===== config.mk =====
export PLATFORM = ihp-sg13g2
export DESIGN_NAME = linear_base_learner
export DESIGN_NICKNAME = d
export VERILOG_FILES = /design/src/rtl/linear_base_learner.sv
export SDC_FILE = /design/constraint.sdc
export NUM_CORES = 1
export LEC_CHECK = 0
export BUFFER_PORTS_ARGS = -buffer_cell sg13g2_buf_2
export CORE_AREA = 18 18 221 224
export DETAILED_ROUTE_END_ITERATION = 16
export DIE_AREA = 0 0 239 242
export GPL_TIMING_DRIVEN = 1
export PLACE_DENSITY = 0.55
export SLEW_MARGIN = 20
export SYNTH_ARGS = -nofsm -noshare
export SYNTH_HDL_FRONTEND = slang
export SYNTH_SLANG_ARGS = --single-unit
export TNS_END_PERCENT = 5

===== constraint.sdc =====
create_clock -name clk -period 12.5 [get_ports clk]
set_input_delay 2.5 -clock clk [delete_from_list [all_inputs] [get_ports clk]]
set_output_delay 2.5 -clock clk [all_outputs]
set_load 0.03 [all_outputs]

===== src/rtl/linear_base_learner.sv =====
// Streaming linear classifier: accumulates sum(f[i]*w[i]), subtracts bias, and
// compares against thred. Define PULSE_READY_EN for a one-cycle ready with no HOLD state.
module linear_base_learner #(
  parameter int NFEAT = 4,
  parameter int FW    = 8,
  parameter int WW    = 10
) (
  input  logic                clk,
  input  logic                rst,
  input  logic                feat_valid,
  input  logic [FW-1:0]       feat_data,
  output logic                feat_ready,
  input  logic [NFEAT*WW-1:0] weights,
  input  logic [WW-1:0]       bias,
  input  logic [WW-1:0]       thred,
  input  logic                ack,
  output logic                ready,
  output logic [1:0]          predict
);

  localparam int AW = FW + WW + $clog2(NFEAT) + 1;
  localparam int IW = (NFEAT > 1) ? $clog2(NFEAT) : 1;
  localparam logic [IW-1:0] LAST = IW'(NFEAT - 1);

  typedef enum logic [1:0] {IDLE, ACC, CMP, HOLD} state_t;

  state_t               state;
  logic signed [AW-1:0] acc;
  logic signed [AW-1:0] prod;
  logic signed [AW-1:0] res;
  logic [IW-1:0]        idx;
  logic [WW-1:0]        w_sel;
  logic                 accept;

  assign feat_ready = !rst && (state == IDLE || state == ACC);
  assign accept     = feat_valid && feat_ready;

  // idx is 0 whenever a sample starts, so IDLE naturally picks w[0].
  always_comb begin
    w_sel = '0;
    for (int i = 0; i < NFEAT; i++) begin
      if (IW'(i) == idx) w_sel = weights[i*WW +: WW];
    end
  end

  // Size casts of signed operands sign-extend, so the arithmetic is exact at AW bits.
  assign prod = AW'($signed(feat_data)) * AW'($signed(w_sel));
  assign res  = acc - AW'($signed(bias));

  // NOTE: every register here is state, so it is assigned with <= only; blocking
  // assignments would let later statements see the new value within the same edge.
  always_ff @(posedge clk or posedge rst) begin
    if (rst) begin
      state   <= IDLE;
      acc     <= '0;
      idx     <= '0;
      ready   <= 1'b0;
      predict <= 2'b00;
    end else begin
      case (state)
        IDLE, ACC: begin
          ready <= 1'b0;
          if (accept) begin
            acc   <= (state == IDLE) ? prod : acc + prod;
            idx   <= (idx == LAST) ? '0 : idx + IW'(1);
            state <= (idx == LAST) ? CMP : ACC;
          end
        end
        CMP: begin
          predict <= (res > AW'($signed(thred))) ? 2'b01 : 2'b11;
          ready   <= 1'b1;
`ifdef PULSE_READY_EN
          acc     <= '0;
          state   <= IDLE;
`else
          state   <= HOLD;
`endif
        end
        HOLD: begin
          if (ack) begin
            ready <= 1'b0;
            acc   <= '0;
            state <= IDLE;
          end
        end
        default: state <= IDLE;
      endcase
    end
  end

endmodule


; ---- Yosys cells after proc, flatten, opt, wreduce, memory -nomap -nowiden
; Index checks and enable logic that the tools add are counted.
[op_classes]
n_addsub = 3
multipliers = 1
muxes = 16
n_lt_le_gt_ge = 1
eq_ne = 9
shifts = 0
n_reduce_logical = 11
div = 0
n_bitwise = 0
[op_table]
columns = op, count
row1 = 21-bit two-way mux, 3
row2 = 21-bit one-hot mux with 2 select lines, 1
row3 = 10-bit two-way mux, 4
row4 = 21-bit by 18-bit adder with 21-bit output, 1
row5 = 21-bit by 10-bit greater-than comparator with 1-bit output, 1
row6 = 21-bit by 10-bit subtractor with 21-bit output, 1
row7 = 8-bit by 10-bit multiplier with 18-bit output, 1
row8 = 2-bit two-way mux, 5
row9 = "2-bit == test, second input constant", 3
row10 = 2-bit one-hot mux with 3 select lines, 1
row11 = "2-bit == test, first input constant", 2
row12 = 2-bit zero test, 2
row13 = "2-bit inequality test, second input constant", 2
row14 = 2-bit AND reduction, 2
row15 = 1-bit one-hot mux with 3 select lines, 1
row16 = 3-bit AND reduction, 1
row17 = "2-bit by 1-bit adder with 2-bit output, second input constant", 1
row18 = "1-bit by 2-bit == test with 1-bit output, first input constant", 1
row19 = "2-bit by 1-bit == test with 1-bit output, second input constant", 1
row20 = 1-bit logical AND, 2
row21 = 2-bit nonzero test, 1
row22 = 2-bit OR reduction, 1
row23 = 1-bit zero test, 1
row24 = 1-bit logical OR, 1
row25 = 1-bit two-way mux, 1
[totals]
memories = 0
ram_bits = 0
out_inout_bits = 4
romBits = 0
ff_bits = 28
latchBits = 0

; ---- Logic depth before layout (Yosys ltp)
; Gate-level depths: netlist of run 1.
[logic_depth]
ltp_word = 10
depth_mapped = 35
mapped_depth_nobuf = 24

; ---- Least setup slack after synthesis of run 1
; Ideal clock, no wire load.
[synth_path]
path_kind = in2reg
start = in feat_data[6]
end = reg acc[17]
path_stages = 33
t_arrival_ns = 6.064
slack_ns = 6.307
path_cell_list = buf_2 > and2_1 > buf_2 > a22oi_1 > buf_4 > xnor2_1 > xnor2_1 > buf_4 > xor2_1 > mux2_1 > buf_4 > a21o_1 > a22oi_1 > or3_1 > buf_1 > a22oi_1 > nor3_1 > a22oi_1 > buf_2 > a21o_1 > a221oi_1 > nand2b_1 > nand2_2 > buf_8 > xor2_1 > a221oi_1 > a21o_1 > a221oi_1 > buf_2 > xnor2_1 > nand2_1 > xnor2_1 > o21ai_1
[synth_between]
elab_chain_cells = 5
[synth_rtl]
columns = item, line_no
row1 = from (decl), 11  ; input logic [FW-1:0] feat_data,
row2 = 8-bit by 10-bit multiplier with 18-bit output (*), 47  ; assign prod = AW'($signed(feat_data)) * AW'($signed(w_sel));
row3 = 21-bit by 18-bit adder with 21-bit output, 64  ; acc <= (state == IDLE) ? prod : acc + prod;
row4 = 21-bit two-way mux (*), 64
row5 = 21-bit two-way mux (*), 63  ; if (accept) begin
row6 = 21-bit one-hot mux with 2 select lines (*), 60  ; case (state)
row7 = to (signal assigned), 64
row8 = to (decl), 28  ; logic signed [AW-1:0] acc;
; Mark *: on every way between the ends. The rest lies on a longest branch, timed or not. The select of a mux whose other input is x is not followed.
; A chain may end at the register's enable or synchronous reset.

; ---- Final worst setup path of run 1
[layout_path]
start = in feat_data[5]
end = reg acc[17]
; Same word-level chain as after synthesis.

==> flow_metrics.env, run 1 <==
export IMPL_drc_errors=0
export IMPL_relSlewSlack=0.810
export IMPL_grt_ovfl_total=0
export IMPL_worst_ep_required_time_ns=12.52
export IMPL_worstSetupStartpoint="feat_data[5]"
export IMPL_setup_viol=0
export IMPL_rsz0062_at_grt="no"
export IMPL_num_vias=9276
export IMPL_syn_area_mm2=0.0162
export IMPL_cap_violations=0
export IMPL_htree_levels=2
export IMPL_clock_path_buffers=2
export IMPL_final_layout_size_suffix_gt1_frac=0.0647
export IMPL_ctsResizeCount=0
export IMPL_root_buffer="buf_8"
export IMPL_critical_path_peak_fanout=7
export IMPL_clock_latency_ns=0.15
export IMPL_pin_count=76
export IMPL_rr_worst_depth=27
export IMPL_fin_nets=1497
export IMPL_top_layer="Metal4"
export IMPL_placeableCoreArea_mm2=0.0413
export IMPL_antenna_found_initial=0
export IMPL_cts_tree="done"
export IMPL_hold_buffers=0
export IMPL_dp_hpwl_um=28000
export IMPL_die_height_um=242
export IMPL_ys_seq_area_frac=0.0848
export IMPL_endpoint="acc[17]$_DFFE_PP0P_"
export IMPL_avgSynthCellArea_um2=11.0
export IMPL_ys_warn_count=1
export IMPL_r2r_start="idx[1]$_DFFE_PP0P_"
export IMPL_final_cell_mix="166 x nand2_1, 120 x o21ai_1, 116 x nor2_1"
export IMPL_initial_utilization=0.391
export IMPL_synth_cell_types=37
export IMPL_synthesis_nets=1537
export IMPL_core_rowCount=54
export IMPL_layoutNonFillerInstCount=1423
export IMPL_critPathLaunchType="input port"
export IMPL_wl_metal4_um=813
export IMPL_grt_pass1_vias=8983
export IMPL_synth_area_leaders="xnor2_1 9.8%, dfrbpq_1 8.5%, nand2_1 7.4%"
export IMPL_die_area_mm2=0.0578
export IMPL_r2r_end="acc[17]$_DFFE_PP0P_"
export IMPL_synth_top_area_share=0.0978
export IMPL_fillCellCount=2836
export IMPL_die_w_um=239
export IMPL_wl_per_cell_um=23.3
export IMPL_cts_setup_buffers=0
export IMPL_crit_type="input port to flip-flop"
export IMPL_cts_buffers=5
export IMPL_clock_fmax_mhz=146
export IMPL_synth_seq_cells=28
export IMPL_r2r_slack_ns=7.18
export IMPL_hold_path_class="flip-flop to flip-flop"
export IMPL_n_tap_cell=0
export IMPL_tns_ns=0
export IMPL_path_clk_slew_ns=0.03
export IMPL_synth_top_area_cell="xnor2_1"
export IMPL_drt_vias_per_instance=6.52
export IMPL_arrival_ns=6.89
export IMPL_metal2_length_um=16400
export IMPL_drt_total_wl_um=33100
export IMPL_period_share=0.550
export IMPL_drt_first_pass_iters=5
export IMPL_wl_metal3_um=15900
export IMPL_status="finished clean"
export IMPL_diodes=0
export IMPL_finalHoldViolations=0
export IMPL_area_growth_pct=-4.03
export IMPL_grt_pass1_wl_um=52900
export IMPL_grt_max_degree=9
export IMPL_ant_nets=0
export IMPL_grt_use_total=0.0735
export IMPL_mostFrequentLayoutCell="nand2_1"
export IMPL_place_congestion=0.579
export IMPL_synth_flop_cell="dfrbpq_1"
export IMPL_drtIter0Drc=430
export IMPL_slew_violations=0
export IMPL_dp_cells=1418
export IMPL_syn_inst=1465
export IMPL_critPathCaptureType="flip-flop"
export IMPL_period_minus_slack_ns=6.87
export IMPL_clock_sinks=28
export IMPL_drv_fanout=0
export IMPL_worst_pin_slew_ns=0.476
export IMPL_port_buffers=75
export IMPL_clock_skew_ns=0.00234
-- metal layers --
metal,vias up,track usage
Metal5,-,0
Metal4,0,0.000380
Metal3,159,0.128
Metal2,4195,0.171
Metal1,4922,-
-- state kept, by name, indices dropped and copies added, names as in the netlist --
register	count
acc	21
predict	2
state	2
idx	2
ready	1
-- worst max-delay path, stage by stage --
cell and delay [ns]:
buf_2 0.08, buf_1 0.14, and2_1 0.13, a22oi_1 0.28, xnor2_1 0.17, xnor2_1 0.27, xor2_1 0.32, mux2_1 0.26
a21o_1 0.14, and4_1 0.09, o21ai_1 0.13, a22oi_1 0.13, nor3_1 0.19, a22oi_1 0.20, a21o_1 0.17, a221oi_1 0.15
nand2b_1 0.14, nand2_2 0.13, xor2_1 0.25, a221oi_1 0.14, a21o_1 0.13, a221oi_1 0.29, xnor2_1 0.16, nand2_1 0.08
xnor2_1 0.10, o21ai_1 0.08
-- Yosys cell counts, types with 44 or more instances --
cell type and number:
o21ai_1 120, xnor2_1 109, nor3_1 58, buf_2 51, a22oi_1 52, nand2_1 166
buf_1 104, xor2_1 45, nor2_1 116, inv_1 57, nand3_1 55, a21o_1 44
and2_1 55, a21oi_1 110
-- worst min path at each step --
stage | start | endpoint | depth (start not counted)
2_1_floorplan | acc[5]$_DFFE_PP0P_ | acc[5]$_DFFE_PP0P_ | 2
3_5_place_dp | predict[1]$_DFFE_PP0P_ | predict[1]$_DFFE_PP0P_ | 2
6_report | predict[1]$_DFFE_PP0P_ | predict[1]$_DFFE_PP0P_ | 2
3_3_place_gp | ready$_DFFE_PP0P_ | ready$_DFFE_PP0P_ | 2
4_1_cts | predict[1]$_DFFE_PP0P_ | predict[1]$_DFFE_PP0P_ | 2
5_1_grt | ready$_DFFE_PP0P_ | ready$_DFFE_PP0P_ | 2
-- cell type report --
cell class	count	area [µm²]	area share
multi-input cells	1190	12500	0.808
repair buffers	143	1170	0.0756
inverters	57	310	0.0200
flip-flops and latches	28	1370	0.0884
clock buffers	5	118	0.00760
-- cells by family after synthesis --
group,share of synthesized area
buf+inv,0.139
mux,0.0664
simple gates,0.337
compound gates,0.234
flops,0.0848
xor+xnor,0.138
-- metrics by stage --
| step | hold slack [ns] | cell area, µm² | setup slack [ns] | util |
|---|---|---|---|---|
| finish | 0.294 | 15500 | 5.63 | 0.375 |
| global route | 0.317 | 15500 | 5.22 | 0.375 |
| CTS | 0.301 | 15500 | 5.70 | 0.375 |
| detailed placement | 0.291 | 15400 | 5.55 | 0.373 |
| global placement | 0.288 | 15400 | 5.65 | 0.373 |
| floorplan | 0.285 | 16200 | 6.31 | - |
Power of run 1 is not shown: default switching activity piles up to over one toggle a cycle in this logic, so the estimate is an artifact.
==> run 2: changes to the inputs <==
==> constraint.sdc (replaced) <==
create_clock -name clk -period 7.2 [get_ports clk]
set_input_delay 1.44 -clock clk [delete_from_list [all_inputs] [get_ports clk]]
set_output_delay 1.44 -clock clk [all_outputs]
set_load 0.03 [all_outputs]
==> flow_metrics.env, run 2 (synthesis results as in run 1) <==
export IMPL_port_buffers=75
export IMPL_worst_pin_slew_ns=0.452
export IMPL_root_buffer="buf_8"
export IMPL_final_layout_size_suffix_gt1_frac=0.0647
export IMPL_place_congestion=0.578
export IMPL_grt_ovfl_total=0
export IMPL_slew_violations=0
export IMPL_drt_vias_per_instance=6.53
export IMPL_clock_skew_ns=0.00173
export IMPL_drc_errors=0
export IMPL_cts_setup_buffers=0
export IMPL_pin_count=76
export IMPL_mostFrequentLayoutCell="nand2_1"
export IMPL_path_clk_slew_ns=0.03
export IMPL_drt_first_pass_iters=5
export IMPL_finalHoldViolations=0
export IMPL_drv_fanout=0
export IMPL_rsz0062_at_grt="no"
export IMPL_critPathLaunchType="input port"
export IMPL_drt_total_wl_um=33200
export IMPL_cap_violations=0
export IMPL_status="finished clean"
export IMPL_critPathCaptureType="flip-flop"
export IMPL_htree_levels=2
export IMPL_placeableCoreArea_mm2=0.0413
export IMPL_cts_buffers=5
export IMPL_ant_nets=0
export IMPL_grt_pass1_wl_um=53000
export IMPL_grt_use_total=0.0738
export IMPL_relSlewSlack=0.820
export IMPL_ctsResizeCount=0
export IMPL_die_w_um=239
export IMPL_diodes=0
export IMPL_crit_type="input port to flip-flop"
export IMPL_cts_tree="done"
export IMPL_die_area_mm2=0.0578
export IMPL_wl_per_cell_um=23.3
export IMPL_final_cell_mix="166 x nand2_1, 120 x o21ai_1, 116 x nor2_1"
export IMPL_core_rowCount=54
export IMPL_grt_max_degree=9
export IMPL_fin_nets=1497
export IMPL_hold_buffers=0
export IMPL_worst_ep_required_time_ns=7.22
export IMPL_clock_latency_ns=0.15
export IMPL_n_tap_cell=0
export IMPL_largest_register_ffs=21
export IMPL_arrival_ns=5.82
export IMPL_tns_ns=0
export IMPL_die_height_um=242
export IMPL_regMostFlops="acc"
export IMPL_clock_sinks=28
export IMPL_grt_pass1_vias=9091
export IMPL_clock_path_buffers=2
export IMPL_setup_viol=0
export IMPL_dp_hpwl_um=28100
export IMPL_hold_path_class="flip-flop to flip-flop"
export IMPL_num_vias=9293
export IMPL_drtIter0Drc=378
export IMPL_period_share=0.806
export IMPL_period_minus_slack_ns=5.81
export IMPL_initial_utilization=0.391
export IMPL_clock_fmax_mhz=172
export IMPL_area_growth_pct=-4.03
export IMPL_antenna_found_initial=0
export IMPL_critical_path_peak_fanout=7
export IMPL_r2r_slack_ns=1.89
-- run 2: cell counts in the layout (fill, tap and decap cells not counted) --
Identical to the previous run, type by type.
-- run 2: worst paths after layout --
check / startpoint / end / depth (start not counted)
max in group asynchronous: rst / acc[11]$_DFFE_PP0P_ / 4
worst max register to register: idx[1]$_DFFE_PP0P_ / acc[17]$_DFFE_PP0P_ / 27
worst min-delay path: predict[1]$_DFFE_PP0P_ / predict[1]$_DFFE_PP0P_ / 2
min in group asynchronous: rst / acc[16]$_DFFE_PP0P_ / 2
worst min register to register: predict[1]$_DFFE_PP0P_ / predict[1]$_DFFE_PP0P_ / 2
worst max-delay path: feat_data[5] / acc[17]$_DFFE_PP0P_ / 26
-- run 2: area by class of cell --
type	count	area, µm²
repair buffers	143	1170
multi-input cells	1190	12500
fillers	2833	25800
inverters	57	310
clock buffers	5	118
flip-flops and latches	28	1370
-- run 2: per-stage QoR --
step	cells	cell area [µm²]	hold slack (ns)	utilization	worst slack, ns
after global routing	1423	15500	0.316	0.375	0.974
after floorplan	1465	16200	0.285	-	2.07
after global placement	1418	15400	0.288	0.373	1.42
final	1423	15500	0.294	0.375	1.39
after detailed placement	1418	15400	0.291	0.373	1.29
after CTS	1423	15500	0.301	0.375	1.44
-- run 2: routing by layer --
metal | routed length, µm | up-vias | part of all wire | global-route usage
Metal4 | 850 | 0 | 0.026 | 0
Metal5 | 0 | - | 0 | 0
Metal2 | 16400 | 4204 | 0.50 | 0.172
Metal3 | 15900 | 162 | 0.48 | 0.127
Metal1 | - | 4927 | - | -
-- run 2: critical path: stages --
cell and delay, ns:
buf_2 0.08, buf_1 0.14, and2_1 0.13, a22oi_1 0.29
xnor2_1 0.17, xnor2_1 0.26, xor2_1 0.32, mux2_1 0.27
a21o_1 0.14, and4_1 0.09, o21ai_1 0.14, a22oi_1 0.13
nor3_1 0.19, a22oi_1 0.20, a21o_1 0.17, a221oi_1 0.15
nand2b_1 0.14, nand2_2 0.13, xor2_1 0.25, a221oi_1 0.14
a21o_1 0.13, a221oi_1 0.29, xnor2_1 0.16, nand2_1 0.08
xnor2_1 0.10, o21ai_1 0.08
Power of run 2 is left out for the same reason.
